`src/rtl/terrain_pkg.sv`:
```
// ---------------------------------------------------------------------------
// terrain_pkg
// Shared types and constants for the terrain scheduler: scan FSM states,
// the obstacle table entry layout and the "no block ahead" marker.
// Entry field widths are fixed here; the scheduler's MAP_W / POS_DIGIT
// parameters must stay equal to TERR_MAP_W / TERR_POS_DIGIT.
// ---------------------------------------------------------------------------
package terrain_pkg;

   localparam int TERR_MAP_W     = 20;
   localparam int TERR_POS_DIGIT = 16;

   typedef enum logic [1:0] {
      IDLE   = 2'd0,
      SCAN   = 2'd1,
      COMMIT = 2'd2
   } state_t;

   typedef struct packed {
      logic                      valid;
      logic [TERR_MAP_W-1:0]     left;    // inclusive world x
      logic [TERR_MAP_W-1:0]     right;   // exclusive world x
      logic [TERR_POS_DIGIT-1:0] height;  // above screen bottom
   } blk_entry_t;

   // Edge value reported when no block lies ahead of the character.
   localparam logic [TERR_MAP_W-1:0] NO_BLK = '1;

   // An entry only describes a real block when it is valid and non-empty.
   function automatic logic entry_usable(input blk_entry_t e);
      return e.valid && (e.left < e.right);
   endfunction

endpackage

```
`src/rtl/terrain_blk_table.sv`:
```
// ---------------------------------------------------------------------------
// terrain_blk_table
// Register-file obstacle table: one synchronous write port, a global clear
// of the valid bits and a combinational read port addressed by the scanner.
//
// Ports:
//   i_clk_pix   pixel clock
//   i_rst_n     asynchronous active-low reset (clears valid bits only)
//   i_we        write strobe (already qualified by the caller)
//   i_clear     invalidate all entries; wins over i_we
//   i_addr      write index
//   i_wr_entry  entry written at i_addr
//   i_rd_idx    read index
//   o_rd_entry  entry stored at i_rd_idx
// ---------------------------------------------------------------------------
module terrain_blk_table
   import terrain_pkg::*;
#(
   parameter int NUM_BLK = 8,
   parameter int AW      = $clog2(NUM_BLK)
) (
   input  logic          i_clk_pix,
   input  logic          i_rst_n,
   input  logic          i_we,
   input  logic          i_clear,
   input  logic [AW-1:0] i_addr,
   input  blk_entry_t    i_wr_entry,
   input  logic [AW-1:0] i_rd_idx,
   output blk_entry_t    o_rd_entry
);

   logic [NUM_BLK-1:0]        valid_q;
   logic [TERR_MAP_W-1:0]     left_q   [NUM_BLK];
   logic [TERR_MAP_W-1:0]     right_q  [NUM_BLK];
   logic [TERR_POS_DIGIT-1:0] height_q [NUM_BLK];

   // Valid bits are the only state that needs a defined reset value; the
   // geometry fields are meaningless while their valid bit is clear.
   always_ff @(posedge i_clk_pix or negedge i_rst_n) begin
      if (!i_rst_n) begin
         valid_q <= '0;
      end else if (i_clear) begin
         valid_q <= '0;
      end else if (i_we) begin
         valid_q[i_addr] <= i_wr_entry.valid;
      end
   end

   always_ff @(posedge i_clk_pix) begin
      if (i_we && !i_clear) begin
         left_q[i_addr]   <= i_wr_entry.left;
         right_q[i_addr]  <= i_wr_entry.right;
         height_q[i_addr] <= i_wr_entry.height;
      end
   end

   always_comb begin
      o_rd_entry        = '0;
      o_rd_entry.valid  = valid_q[i_rd_idx];
      o_rd_entry.left   = left_q[i_rd_idx];
      o_rd_entry.right  = right_q[i_rd_idx];
      o_rd_entry.height = height_q[i_rd_idx];
   end

endmodule

```
`src/rtl/terrain_scheduler.sv`:
```
// ---------------------------------------------------------------------------
// terrain_scheduler
// Per-frame scheduler for the character position datapath's terrain inputs.
// On a frame pulse it snapshots the character's world span [cl, cr), scans
// the obstacle table one entry per clock, and on the last scan cycle loads
// the floor height and the nearest block ahead into the output registers,
// so they change exactly once per frame while o_done is high.
//
// Ports:
//   i_clk_pix, i_rst_n          clock, asynchronous active-low reset
//   i_frame                     one-cycle frame-start pulse
//   i_map_x                     map scroll offset (world x of screen x=0)
//   i_char_pos, i_spr_width     character screen x and sprite width
//   i_cfg_*                     table write / clear port
//   o_cfg_ready                 table accepts writes/clear (not busy)
//   o_busy                      scan or commit in progress
//   o_done                      one-cycle pulse when outputs update
//   o_overrun                   sticky: frame pulse arrived while busy
//   o_floor                     floor height for the datapath
//   o_blk_left/right/height     nearest block ahead (edges all ones if none)
// ---------------------------------------------------------------------------
module terrain_scheduler
   import terrain_pkg::*;
#(
   parameter int NUM_BLK    = 8,
   parameter int MAP_W      = TERR_MAP_W,
   parameter int POS_DIGIT  = TERR_POS_DIGIT,
   parameter int BASE_FLOOR = 40,
   localparam int AW        = $clog2(NUM_BLK)
) (
   input  logic                        i_clk_pix,
   input  logic                        i_rst_n,
   input  logic                        i_frame,
   input  logic [MAP_W-1:0]            i_map_x,
   input  logic [POS_DIGIT-1:0]        i_char_pos,
   input  logic [POS_DIGIT-1:0]        i_spr_width,
   input  logic                        i_cfg_we,
   input  logic [AW-1:0]               i_cfg_addr,
   input  logic                        i_cfg_valid,
   input  logic [MAP_W-1:0]            i_cfg_left,
   input  logic [MAP_W-1:0]            i_cfg_right,
   input  logic [POS_DIGIT-1:0]        i_cfg_height,
   input  logic                        i_cfg_clear,
   output logic                        o_cfg_ready,
   output logic                        o_busy,
   output logic                        o_done,
   output logic                        o_overrun,
   output logic signed [POS_DIGIT-1:0] o_floor,
   output logic [MAP_W-1:0]            o_blk_left,
   output logic [MAP_W-1:0]            o_blk_right,
   output logic [POS_DIGIT-1:0]        o_blk_height
);

   localparam logic [AW-1:0]        LAST_IDX   = AW'(NUM_BLK - 1);
   localparam logic [POS_DIGIT-1:0] FLOOR_RST  = POS_DIGIT'(BASE_FLOOR);

   state_t                 state_q, state_nxt;
   logic [AW-1:0]          idx_q;
   logic [MAP_W-1:0]       cl_q, cr_q;
   logic [POS_DIGIT-1:0]   floor_acc_q;
   logic [MAP_W-1:0]       best_left_q, best_right_q;
   logic [POS_DIGIT-1:0]   best_h_q;

   logic [MAP_W-1:0]       cl_snap, cr_snap;
   logic                   start, last_scan;
   logic                   ent_ok, overlap, ahead;
   logic [POS_DIGIT-1:0]   floor_nxt;
   logic [MAP_W-1:0]       best_left_nxt, best_right_nxt;
   logic [POS_DIGIT-1:0]   best_h_nxt;
   blk_entry_t             rd_entry, wr_entry;

   assign o_busy      = (state_q != IDLE);
   assign o_cfg_ready = !o_busy;
   assign o_done      = (state_q == COMMIT);
   assign start       = (state_q == IDLE) && i_frame;
   assign last_scan   = (state_q == SCAN) && (idx_q == LAST_IDX);

   always_comb begin
      wr_entry        = '0;
      wr_entry.valid  = i_cfg_valid;
      wr_entry.left   = i_cfg_left;
      wr_entry.right  = i_cfg_right;
      wr_entry.height = i_cfg_height;
   end

   // Config traffic is dropped while a scan is running so the table is
   // stable for the whole frame's evaluation.
   terrain_blk_table #(
      .NUM_BLK (NUM_BLK),
      .AW      (AW)
   ) u_table (
      .i_clk_pix  (i_clk_pix),
      .i_rst_n    (i_rst_n),
      .i_we       (i_cfg_we && o_cfg_ready),
      .i_clear    (i_cfg_clear && o_cfg_ready),
      .i_addr     (i_cfg_addr),
      .i_wr_entry (wr_entry),
      .i_rd_idx   (idx_q),
      .o_rd_entry (rd_entry)
   );

   // Character world span; screen position is zero-extended, wrap ignored.
   assign cl_snap = MAP_W'(i_char_pos) + i_map_x;
   assign cr_snap = cl_snap + MAP_W'(i_spr_width);

   // Per-entry evaluation against the running accumulators. Overlap and
   // ahead are mutually exclusive since ahead requires left >= cr.
   always_comb begin
      ent_ok         = entry_usable(rd_entry);
      overlap        = ent_ok && (rd_entry.left < cr_q) && (rd_entry.right > cl_q);
      ahead          = ent_ok && (rd_entry.left >= cr_q) && (rd_entry.left < best_left_q);
      floor_nxt      = floor_acc_q;
      best_left_nxt  = best_left_q;
      best_right_nxt = best_right_q;
      best_h_nxt     = best_h_q;
      if (overlap && (rd_entry.height > floor_acc_q)) begin
         floor_nxt = rd_entry.height;
      end
      if (ahead) begin
         best_left_nxt  = rd_entry.left;
         best_right_nxt = rd_entry.right;
         best_h_nxt     = rd_entry.height;
      end
   end

   always_comb begin
      state_nxt = state_q;
      case (state_q)
         IDLE:    if (i_frame) state_nxt = SCAN;
         SCAN:    if (idx_q == LAST_IDX) state_nxt = COMMIT;
         COMMIT:  state_nxt = IDLE;
         default: state_nxt = IDLE;
      endcase
   end

   always_ff @(posedge i_clk_pix or negedge i_rst_n) begin
      if (!i_rst_n) begin
         state_q   <= IDLE;
         idx_q     <= '0;
         o_overrun <= 1'b0;
      end else begin
         state_q <= state_nxt;
         if (start) begin
            idx_q <= '0;
         end else if (state_q == SCAN) begin
            idx_q <= idx_q + AW'(1);
         end
         if (i_frame && o_busy) begin
            o_overrun <= 1'b1;
         end
      end
   end

   // Span snapshot and accumulators: always re-initialised at frame start.
   always_ff @(posedge i_clk_pix) begin
      if (start) begin
         cl_q         <= cl_snap;
         cr_q         <= cr_snap;
         floor_acc_q  <= FLOOR_RST;
         best_left_q  <= NO_BLK;
         best_right_q <= NO_BLK;
         best_h_q     <= '0;
      end else if (state_q == SCAN) begin
         floor_acc_q  <= floor_nxt;
         best_left_q  <= best_left_nxt;
         best_right_q <= best_right_nxt;
         best_h_q     <= best_h_nxt;
      end
   end

   // Outputs load with the final entry folded in, so they become visible in
   // the COMMIT cycle together with o_done.
   always_ff @(posedge i_clk_pix or negedge i_rst_n) begin
      if (!i_rst_n) begin
         o_floor      <= FLOOR_RST;
         o_blk_left   <= NO_BLK;
         o_blk_right  <= NO_BLK;
         o_blk_height <= '0;
      end else if (last_scan) begin
         o_floor      <= floor_nxt;
         o_blk_left   <= best_left_nxt;
         o_blk_right  <= best_right_nxt;
         o_blk_height <= best_h_nxt;
      end
   end

endmodule

```
`config.mk`:
```
export PLATFORM = asap7
export DESIGN_NAME = terrain_scheduler
export DESIGN_NICKNAME = d
export VERILOG_FILES = /design/src/rtl/terrain_pkg.sv /design/src/rtl/terrain_blk_table.sv /design/src/rtl/terrain_scheduler.sv
export SDC_FILE = /design/constraint.sdc
export NUM_CORES = 1
export LEC_CHECK = 0
export BUFFER_PORTS_ARGS = -buffer_cell BUFx2_ASAP7_75t_R
export CAP_MARGIN = 20
export CORE_MARGIN = 0.5
export CORE_UTILIZATION = 40
export CORNER = TC
export DETAILED_ROUTE_END_ITERATION = 8
export PLACE_DENSITY = 0.57
export SYNTH_ARGS = -nofsm -noshare
export SYNTH_HDL_FRONTEND = slang
export SYNTH_SLANG_ARGS = --single-unit
```
`constraint.sdc`:
```
# times in ps, capacitances in fF
create_clock -name i_clk_pix -period 1345 [get_ports i_clk_pix]
set_input_delay 134.5 -clock i_clk_pix [delete_from_list [all_inputs] [get_ports i_clk_pix]]
set_output_delay 134.5 -clock i_clk_pix [all_outputs]
set_load 10 [all_outputs]
```
==> impl_metrics.csv, run 1 <==
group,metric,value,unit
synth,ys_top_cells_by_area,"DFFHQNx1, AO21x1, NOR2x1",
outcome,violations,"max-slew violations",
detailed_routing,avgRoutedWirePerCell,2.72,µm
detailed_routing,maxUsedRoutingLayer,"M5",
clock_tree,holdBufCountCts,0,
outcome,status,"finished, violations left",
synth,netlist_instances,3793,
final_layout,final_common_cell,"DFFHQNx1",
placed_design,hpwl,7710,µm
synth,synth_ff_type,"DFFHQNx1",
final_layout,area_delta_synth_final,5.12,%
critical_path,endpoint_kind,"register",
detailed_routing,dr.pass1.iters,4,
pwr,seqPwrFrac,35.2,%
pwr,power_switching,0.00147,W
floorplanning,die_w,36.0,µm
synth,synth_xor_area_share,3.62,%
floorplanning,num_rows,129,
pwr,p_sw_share,39.9,%
global_route,grt_overflow,0,
timing,hold_violations,0,
floorplanning,dieArea,1290,µm²
timing,rsz0062_at_grt,"false",
detailed_routing,wl_m2,5340,µm
synth,avgSynthCellArea,0.129,µm²
pwr,pwr-share-comb,53.0,%
critical_path,r2r-start,"idx_q[2]$_DFFE_PN0P_",
clock_tree,cts_setup_buffers,0,
timing,setup_viol,0,
detailed_routing,drt_iter0_markers,817,
timing,maxSlewHeadroom,-4.86,%
synth,ys_seq_area_share,40.0,%
critical_path,arrival,997,ps
pwr,power_per_cell_area,7140,nW/µm²
final_layout,drive_above_1_share,25.1,%
final_layout,n_antenna_cell,0,
timing,slew_viol_final,21,
min_path,hold_path.class,"reg -> reg",
clock_tree,cts_max_path_buffers,3,
clock_tree,cts.htree.levels,2,
final_layout,fin_nets,4007,
timing,worstMarginPinSlew,336,ps
detailed_routing,post-route-drc-count,0,
placed_design,gp_congestion,0.572,
critical_path,r2r_slack,436,ps
floorplanning,core_area,1220,µm²
critical_path,cpMostUsedCell,"OA211x2",
timing,finalCritPeriodShare,67.6,%
final_layout,ff_latch_area,196,µm²
critical_path,cp-start-kind,"register",
critical_path,crit_start,"idx_q[2]$_DFFE_PN0P_",
critical_path,critPathSlowestCell,"INVx2",
synth,synth_cell_type_count,53,
global_route,grt_max_degree,148,
synth,netlist.area_leader.share,33.4,%
final_layout,final_cell_mix,"DFFHQNx1, AO21x1, NOR2x1, INVx1, NAND2x1",
detailed_routing,vias,33102,
clock_tree,clock_latency,102,ps
synth,syn_area,489,µm²
timing,max_freq,1100,MHz
pwr,p_int,0.00221,W
critical_path,crit_family,"buffers and inverters",
detailed_routing,wl,11500,µm
floorplanning,die_height,36.0,µm
synth,synth_comb_area_leader,"compound AO/OA/AOI/OAI gates",
pwr,ir_drop,2.42,mV
clock_tree,cts_sinks,646,
placed_design,port_buffers,192,
critical_path,cpPeakStageDelay,93,ps
synth,synth-compound-area-share,25.1,%
detailed_routing,final_antenna_net_count,0,
pwr,power.total,0.00367,W
global_route,grt.total_usage,10.4,%
floorplanning,io_pins,193,
floorplanning,initial_core_util,40.3,%
detailed_routing,viasPerCell,7.81,
synth,synth.largest_area_cell,"DFFHQNx1",
clock_tree,cts-root-buf,"BUFx8",
detailed_routing,m3_wirelength,5190,µm
critical_path,worst-path-buf-inv,4,
final_layout,nFillCells,6356,
timing,finClkSkew,12.4,ps
synth,synth-simple-area-share,22.1,%
critical_path,path_cells,"BUFx6f, INVx2, BUFx3, OR3x1, NAND2x1, XNOR2x2, OA211x2, OA211x2, OA211x2, AO211x2, NOR3x2, BUFx6f, NAND2x2, OA22x2",
critical_path,crit_type,"reg -> reg",
critical_path,crit_path_max_fanout,76,
clock_tree,tritoncts,"built",
synth,ys_ff_latch,646,
critical_path,required,1433,ps
detailed_routing,dr_wl_m4,827,µm
synth,synth_adder_area_share,1.35,%
flow_run,cap_viol_max_count,0,
timing,layout_min_cycle_time,909,ps
pwr,p_clk_share,11.9,%
synth,ys_warn_count,1,
synth,synthArstFlopShare,13.3,%
min_path,hold_start,"best_h_q[3]$_SDFFE_PP0P_",
timing,fin_tns_setup,0,ps
clock_tree,post_cts_resized,0,
pwr,p_leak,394,nW
global_route,first_global_vias,28539,
final_layout,multi_input_area,255,µm²
clock_tree,cts_buffers,38,
clock_tree,clk_pin_slew,21,ps
global_route,grt_pass1_wl,16900,µm
[cells in the mapped netlist (3+ instances only)]
library cell	n
BUFx2	191
AOI22x1	44
OR4x1	9
OA211x2	318
OA222x2	6
AO211x2	4
DFFHQNx1	560
AO221x1	13
AOI221x1	3
OR3x1	139
AND3x1	44
OAI21x1	28
OR2x2	47
AND5x1	5
XOR2x2	36
NAND3x1	13
XNOR2x1	4
OA31x2	3
NAND2x1	349
OA22x2	9
INVx1	376
NOR3x1	7
AND2x2	70
AND4x1	14
BUFx4f	9
AO32x1	38
AOI21x1	64
OA21x2	60
BUFx3	35
AO21x1	535
XNOR2x2	70
FAx1	4
NOR2x1	489
AO31x2	4
DFFASRHQNx1	86
NAND2x2	4
AND2x4	6
OAI22x1	15
OR5x1	4
BUFx12f	7
BUFx6f	13
MAJx2	44
[state kept, by name, indices dropped and copies added, names as in the netlist, 3 cells and up]
name,cells
best_h_q,16
best_left_q,20
best_right_q,20
cl_q,20
cr_q,20
floor_acc_q,16
idx_q,3
o_blk_height,16
o_blk_left,20
o_blk_right,20
o_floor,16
u_table.height_q,128
u_table.left_q,160
u_table.right_q,160
u_table.valid_q,8
[worst paths after layout]
path	to	cells after the start
max	best_right_q[14]$_SDFFE_PP1P_	14
min	best_h_q[3]$_SDFFE_PP0P_	1
max reg2reg	best_right_q[14]$_SDFFE_PP1P_	14
min reg2reg	best_h_q[3]$_SDFFE_PP0P_	1
max in group asynchronous	o_blk_right[2]$_DFFE_PN1P_	2
min in group asynchronous	o_blk_height[0]$_DFFE_PN0P_	1
[routing by layer]
metal / GRT usage (%) / vias to the layer above
M2: 27.8 / 18676
M7: 0 / -
M1: - / 12874
M5: 1.23 / 0
M4: 2.17 / 178
M6: 0 / 0
M3: 19.5 / 1374
[cell families after synthesis]
logic type,Yosys count
AND/OR/NAND/NOR,1202
AO/OA/AOI/OAI,1153
flip-flops,646
buffers and inverters,633
XOR/XNOR,110
adder cells (fa/ha/maj),48
other,1
[per-stage QoR]
stage / hold slack (ps) / utilization [%] / setup WS, ps / instances / cell area, µm²
global route: 48.1 / 42.3 / 417 / 4238 / 514
floorplan: 50.4 / - / 626 / 3878 / 493
detailed placement: 51.6 / 41.0 / 475 / 4167 / 498
global placement: 52.0 / 41.0 / 477 / 4167 / 498
finish: 52.3 / 42.3 / 436 / 4238 / 514
CTS: 52.2 / 42.3 / 467 / 4236 / 513
[layout make-up]
type	instances	share of cell area, %
multi-input combinational	2513	49.6
sequential	646	38.1
timing repair buffer	223	3.52
inverter	378	3.23
clock buffer	59	2.86
tap	323	1.83
tie	86	0.731
clock inverter	10	0.156
[power groups by stage]
| stage | combinational (W) | clock, W | sequential, W |
|---|---|---|---|
| after global routing | 0.00203 | 0.000458 | 0.00131 |
| after detailed placement | 0.00192 | 0 | 0.00131 |
| after global placement | 0.00192 | 0 | 0.00131 |
| after CTS | 0.00193 | 0.000443 | 0.00129 |
| after floorplan | 0.00173 | 0 | 0.00128 |
| final | 0.00194 | 0.000437 | 0.00129 |
[worst reg2reg max path, stage by stage (launching register included)]
cell and delay (ps):
DFFASRHQNx1 60, BUFx6f 52, INVx2 131, BUFx3 86, OR3x1 56, NAND2x1 38, XNOR2x2 46, OA211x2 38
OA211x2 38, OA211x2 37, AO211x2 30, NOR3x2 65, BUFx6f 76, NAND2x2 95, OA22x2 47
Power figures use the tool's default switching activity.
==> run 2, diff against run 1 <==
ABC_AREA = 1   (was default)
clock period = 940 ps   (was 1345 ps; I/O delays follow)
==> run 2 against run 1 <==
Compared with the run above: the flow still finishes with violations (max-slew violations); power up 63%; routed wire length up 25%; fmax grew 10%; register-to-register slack got worse by 320 ps; count of clock-buffer cells in the layout fell by 4; non-clock buffer count rose by 30; via count increased by 17%; worst hold slack worse by 35 ps; setup slack lost 320 ps; core utilization fell by 0.35 points; cell area increased by 17%; die area up 17%; highest routed layer unchanged.
==> impl_metrics.csv, run 2 <==
group,metric,value,unit
detailed_routing,wl,14400,µm
synth,synthArstFlopShare,13.3,%
pwr,p_clk_share,11.1,%
timing,finClkSkew,12.7,ps
critical_path,endpoint_kind,"register",
timing,setup_ws,116,ps
final_layout,area_delta_synth_final,4.33,%
timing,maxSlewHeadroom,-9.64,%
global_route,grt_pass1_wl,21000,µm
timing,rsz0062_at_grt,"false",
placed_design,gp_congestion,0.584,
synth,yosysMostFrequentCell,"NOR2x1",
floorplanning,core_area,1430,µm²
global_route,grt.total_usage,11.2,%
timing,slew_viol_final,30,
pwr,power_per_cell_area,9960,nW/µm²
final_layout,n_antenna_cell,0,
synth,synth_cell_type_count,44,
timing,layout_min_cycle_time,824,ps
detailed_routing,avgRoutedWirePerCell,2.83,µm
pwr,pwr-share-comb,58.8,%
final_layout,final_cell_mix,"NOR2x1, DFFHQNx1, AO21x1, INVx1, OAI21x1",
placed_design,dp_slack,173,ps
clock_tree,tritoncts,"built",
synth,avgSynthCellArea,0.125,µm²
final_layout,drive_above_1_share,13.8,%
global_route,grt_use_m4,2.21,%
floorplanning,die_height,38.9,µm
placed_design,hpwl,9930,µm
synth,ys_ff_latch,646,
clock_tree,holdBufCountCts,0,
floorplanning,die_w,38.9,µm
min_path,worstHoldPathCells,3,
clock_tree,clock_latency,104,ps
pwr,ir_drop,4.41,mV
clock_tree,cts_max_path_buffers,3,
global_route,grt_overflow,0,
synth,ys_seq_area_share,34.0,%
clock_tree,cts_setup_buffers,0,
detailed_routing,vias,38780,
final_layout,utilization,42.0,%
flow_run,cap_viol_max_count,0,
final_layout,final_common_cell,"NOR2x1",
placed_design,dp_cells,5031,
floorplanning,num_rows,140,
clock_tree,clk_pin_slew,16,ps
timing,hold_violations,0,
clock_tree,cts_sinks,646,
synth,synth_ff_type,"DFFHQNx1",
outcome,status,"finished, violations left",
detailed_routing,post-route-drc-count,0,
critical_path,crit_type,"reg -> reg",
synth,syn_area,576,µm²
floorplanning,initial_core_util,40.2,%
critical_path,arrival,895,ps
synth,ys_warn_count,1,
pwr,seqPwrFrac,30.1,%
pwr,p_sw_share,48.1,%
critical_path,ff2ff_path_depth,19,
synth,netlist.area_leader.share,28.4,%
pwr,power_switching,0.00288,W
min_path,hold_path.class,"in -> reg",
global_route,grtUsagem3,21.1,%
final_layout,fin_cells,5105,
critical_path,cp-start-kind,"register",
clock_tree,post_cts_resized,0,
global_route,grt-busiest-layer,"M2",
placed_design,port_buffers,192,
floorplanning,dieArea,1520,µm²
clock_tree,cts_buffers,40,
synth,synth.largest_area_cell,"DFFHQNx1",
synth,ys_top_cells_by_area,"DFFHQNx1, NOR2x1, OAI21x1",
timing,setup_viol,0,
detailed_routing,dr.pass1.iters,5,
critical_path,required,1011,ps
timing,max_freq,1210,MHz
placed_design,place_area,582,µm²
detailed_routing,drt_iter0_markers,714,
final_layout,fin_nets,4845,
timing,fin_tns_setup,0,ps
timing,worstMarginPinSlew,351,ps
final_layout,nFillCells,7251,
detailed_routing,final_antenna_net_count,0,
critical_path,crit_path_max_fanout,91,
pwr,p_int,0.00310,W
global_route,grt_max_degree,115,
global_route,use_m2,29.6,%
pwr,p_leak,452,nW
global_route,first_global_vias,33714,
final_layout,final_cell_area,601,µm²
final_layout,reg_top3,"u_table.left_q x160, u_table.right_q x160, u_table.height_q x128",
outcome,violations,"max-slew violations",
clock_tree,cts.htree.levels,2,
floorplanning,io_pins,193,
clock_tree,cts-root-buf,"BUFx8",
synth,netlist_instances,4615,
synth,synth_common_cells,"NOR2x1, DFFHQNx1, AO21x1",
timing,finalCritPeriodShare,87.6,%
detailed_routing,viasPerCell,7.60,
-- run 2: cell count changes in the layout (fill, tap and decap cells not counted), moves of 54 or more --
cell / before / now
NOR2x1: 489 / 940
OAI21x1: 28 / 412
OA211x2: 318 / 1
AOI21x1: 64 / 375
NAND3x1: 13 / 139
OR3x1: 139 / 30
AO21x1: 534 / 480
NAND2x1: 349 / 411
INVx1: 376 / 455
-- run 2: critical path: stages, from the launching register on --
cell and delay (ps):
DFFASRHQNx1 100, BUFx6f 47, BUFx10 55, NOR2x1 42, OAI21x1 24, AOI21x1 24, NOR2x1 56, XNOR2x2 52
NOR2x1 11, NAND2x1 10, INVx1 15, AOI21x1 17, INVx1 14, OAI21x1 12, NAND2x1 14, NOR2x1 93
BUFx6f 60, NAND3x1 22, NAND2x1 19, AOI21x1 14
-- run 2: path summary, 6_finish.rpt --
| check | slack (ps) | startpoint | to |
|---|---|---|---|
| max in group asynchronous | 729 | i_rst_n | o_floor[5]$_DFFE_PN1P_ |
| min in group asynchronous | 31 | i_rst_n | u_table.valid_q[6]$_DFFE_PN0P_ |
| max reg2reg | 116 | idx_q[1]$_DFFE_PN0P_ | o_blk_height[7]$_DFFE_PN0P_ |
| min | 18 | i_spr_width[0] | cr_q[0]$_DFFE_PP_ |
| max | 116 | idx_q[1]$_DFFE_PN0P_ | o_blk_height[7]$_DFFE_PN0P_ |
| min reg2reg | 57 | cr_q[0]$_DFFE_PP_ | cr_q[0]$_DFFE_PP_ |
-- run 2: cell families after synthesis --
logic type / after synthesis / share of synthesized area (%)
AO/OA/AOI/OAI: 1423 / 26.4
XOR/XNOR: 81 / 2.26
adder cells (fa/ha/maj): 8 / 0.233
buffers and inverters: 734 / 8.50
flip-flops: 646 / 34.0
other: 1 / 0.00760
AND/OR/NAND/NOR: 1722 / 28.6
-- run 2: through the flow --
| step | total power (W) | hold slack (ps) |
|---|---|---|
| global placement | 0.00533 | 57.8 |
| finish | 0.00599 | 17.6 |
| detailed placement | 0.00534 | 57.2 |
| global route | 0.00620 | 9.59 |
| floorplan | 0.00493 | 51.1 |
| CTS | 0.00599 | 4.34 |
-- run 2: power by group through the flow --
stage | combinational (W) | clock, W | sequential [W]
final | 0.00352 | 0.000662 | 0.00180
after global routing | 0.00368 | 0.000693 | 0.00183
after CTS | 0.00351 | 0.000669 | 0.00181
after detailed placement | 0.00350 | 0 | 0.00183
after global placement | 0.00349 | 0 | 0.00184
after floorplan | 0.00315 | 0 | 0.00178
-- run 2: metal layers --
metal	part of all wire, %	wire [µm]
M7	0	0
M6	0	0
M5	2.5	367
M4	7.8	1130
M3	45	6490
M2	45	6440
-- run 2: area by class of cell --
type                       count  area [µm²]  share of cell area (%)
tie                           86        3.76                   0.626
clock inverter                17        2.70                   0.449
timing repair buffer         253        21.9                    3.65
sequential                   646         196                    32.6
clock buffer                  55        14.8                    2.46
multi-input combinational   3234         331                    55.1
inverter                     463        20.5                    3.42
tap                          351        10.2                    1.70
==> run 3, diff against run 2 <==
BUFFER_PORTS_ARGS = default   (was -buffer_cell BUFx2_ASAP7_75t_R)
CORE_UTILIZATION = 64   (was 40)
DONT_BUFFER_PORTS = 1   (was default)
PLACE_DENSITY = 0.81   (was 0.57)
==> run 3 against run 2 <==
Compared with the run above: the flow now finishes without violations; routed wire length down 9.2%; die area shrank 37%; worst hold slack lost 12 ps; sequential power hardly changed; critical path depth rose by 1; first-iteration DRC count rose by 5.9%; non-clock buffer count decreased by 119; clock skew shrank 0.76 ps; sequential share of layout area rose by 0.76 points; power down 2.3%.
==> impl_metrics.csv, run 3 (synthesized netlist as in run 2, its figures left out) <==
group,metric,value,unit
outcome,status,"complete, no violations",
clock_tree,cts_max_path_buffers,3,
final_layout,final_cell_mix,"NOR2x1, DFFHQNx1, AO21x1, INVx1, OAI21x1",
timing,rsz0062_at_grt,"false",
detailed_routing,avgRoutedWirePerCell,2.67,µm
clock_tree,cts_sinks,646,
timing,slew_viol_final,0,
placed_design,gp_congestion,0.613,
placed_design,port_buffers,0,
clock_tree,tritoncts,"built",
detailed_routing,viasPerCell,7.90,
critical_path,endpoint,"o_blk_right[10]$_DFFE_PN1P_",
floorplanning,io_pins,193,
flow_run,cap_viol_max_count,0,
global_route,grt_pass1_wl,19400,µm
final_layout,area_delta_synth_final,1.94,%
timing,finClkSkew,12.0,ps
placed_design,hpwl,8640,µm
global_route,first_global_vias,34112,
pwr,power_per_cell_area,9970,nW/µm²
detailed_routing,wl,13100,µm
critical_path,r2r_slack,153,ps
timing,maxSlewHeadroom,4.02,%
floorplanning,initial_core_util,64.8,%
pwr,p_leak,436,nW
floorplanning,core_area,889,µm²
final_layout,fin_cells,4902,
timing,finalCritPeriodShare,83.7,%
placed_design,dp_slack,229,ps
timing,hold_violations,0,
clock_tree,cts.htree.levels,2,
timing,fin_tns_setup,0,ps
placed_design,place_area,565,µm²
final_layout,drive_above_1_share,11.5,%
placed_design,dp_cells,4746,
critical_path,worst_r2r_endpoint,"o_blk_right[10]$_DFFE_PN1P_",
detailed_routing,vias,38740,
min_path,hold_path.class,"in -> reg",
floorplanning,dieArea,961,µm²
timing,layout_min_cycle_time,787,ps
critical_path,ff2ff_path_depth,20,
final_layout,final_cell_area,587,µm²
detailed_routing,drt_iter0_markers,756,
critical_path,crit_start,"idx_q[1]$_DFFE_PN0P_",
final_layout,final_common_cell,"NOR2x1",
detailed_routing,post-route-drc-count,0,
clock_tree,cts-root-buf,"BUFx8",
global_route,grt.total_usage,16.1,%
timing,worstMarginPinSlew,307,ps
pwr,ir_drop,4.72,mV
critical_path,required,1007,ps
floorplanning,die_w,31.0,µm
clock_tree,cts_buffers,36,
critical_path,endpoint_kind,"register",
final_layout,n_antenna_cell,0,
global_route,grt_overflow,0,
detailed_routing,final_antenna_net_count,0,
timing,max_freq,1270,MHz
timing,setup_viol,0,
critical_path,arrival,854,ps
timing,setup_ws,153,ps
final_layout,fin_nets,4722,
global_route,grt_max_degree,142,
final_layout,reg_top3,"u_table.left_q x160, u_table.right_q x160, u_table.height_q x128",
floorplanning,num_rows,110,
clock_tree,clock_latency,99,ps
critical_path,crit_type,"reg -> reg",
clock_tree,clk_pin_slew,17,ps
floorplanning,die_height,31.0,µm
detailed_routing,dr.pass1.iters,4,
critical_path,r2r-start,"idx_q[1]$_DFFE_PN0P_",
critical_path,crit_path_max_fanout,72,
critical_path,cp-start-kind,"register",
## run 3: changes by cell type in the layout (fill, tap and decap cells not counted), sizes merged
cell | previous run | this run
INV | 476 | 470
BUF | 308 | 188
CKINVDC | 4 | 2
## run 3: area by class of cell
type                            instances  area [µm²]
Clock buffer                           54        14.0
Clock inverter                          9        1.21
Fill cell                            4669         302
Inverter                              463        20.5
Multi-Input combinational cell       3234         331
Sequential cell                       646         196
Tap cell                              276        8.05
Tie cell                               86        3.76
Timing Repair Buffer                  134        12.6
## run 3: worst min-delay path by stage
stage                     cells after the start              start                                to  slack [ps]
final                                         1    i_cfg_height[0]  u_table.height_q[0][0]$_DFFE_PP_           6
after global routing                          1     i_cfg_left[15]   u_table.left_q[0][15]$_DFFE_PP_         0.3
after CTS                                     1     i_cfg_left[15]   u_table.left_q[1][15]$_DFFE_PP_        0.01
after detailed placement                      1  cr_q[0]$_DFFE_PP_                 cr_q[0]$_DFFE_PP_          53
after global placement                        1  cr_q[0]$_DFFE_PP_                 cr_q[0]$_DFFE_PP_          53
after floorplan                               1  cr_q[0]$_DFFE_PP_                 cr_q[0]$_DFFE_PP_          51
## run 3: power breakdown
group,internal [W],total [W],leakage (nW),switching (W)
Sequential,0.00149,0.00180,142,0.000314
Clock,0.000315,0.000610,22.6,0.000295
Combinational,0.00124,0.00344,271,0.00219
## run 3: metrics by stage
step	hold WS [ps]	utilization, %	power [W]
floorplan	51.1	-	0.00493
global placement	53.1	63.5	0.00517
detailed placement	53.3	63.5	0.00521
CTS	0.0144	65.9	0.00581
global route	0.274	66.1	0.00602
finish	5.75	66.1	0.00585
## run 3: critical path, stage by stage (launching register included)
cell	delay (ps)
DFFASRHQNx1	93
BUFx10	51
BUFx24	58
NOR2x1	37
INVx1	16
AOI21x1	15
OAI21x1	25
NAND2x1	53
XNOR2x2	45
NOR2x1	12
NAND2x1	10
INVx1	15
AOI21x1	18
INVx1	14
OAI21x1	11
NAND2x1	14
NOR2x1	15
BUFx6f	39
NAND3x1	44
NAND2x1	21
AOI21x1	16
## run 3: metal layers
layer,vias to the layer above,wire (µm),global-route usage (%)
M1,14735,-,-
M2,21347,4390,36.3
M3,2397,6860,35.6
M4,261,1510,3.05
M5,0,340,2.65
M6,0,0,0
M7,-,0,0
## run 3: what timing repair did
action,in CTS,in global routing
setup endpoints to repair,0,0
hold endpoints to repair,385,44
hold buffers,75,17
setup buffers,0,0
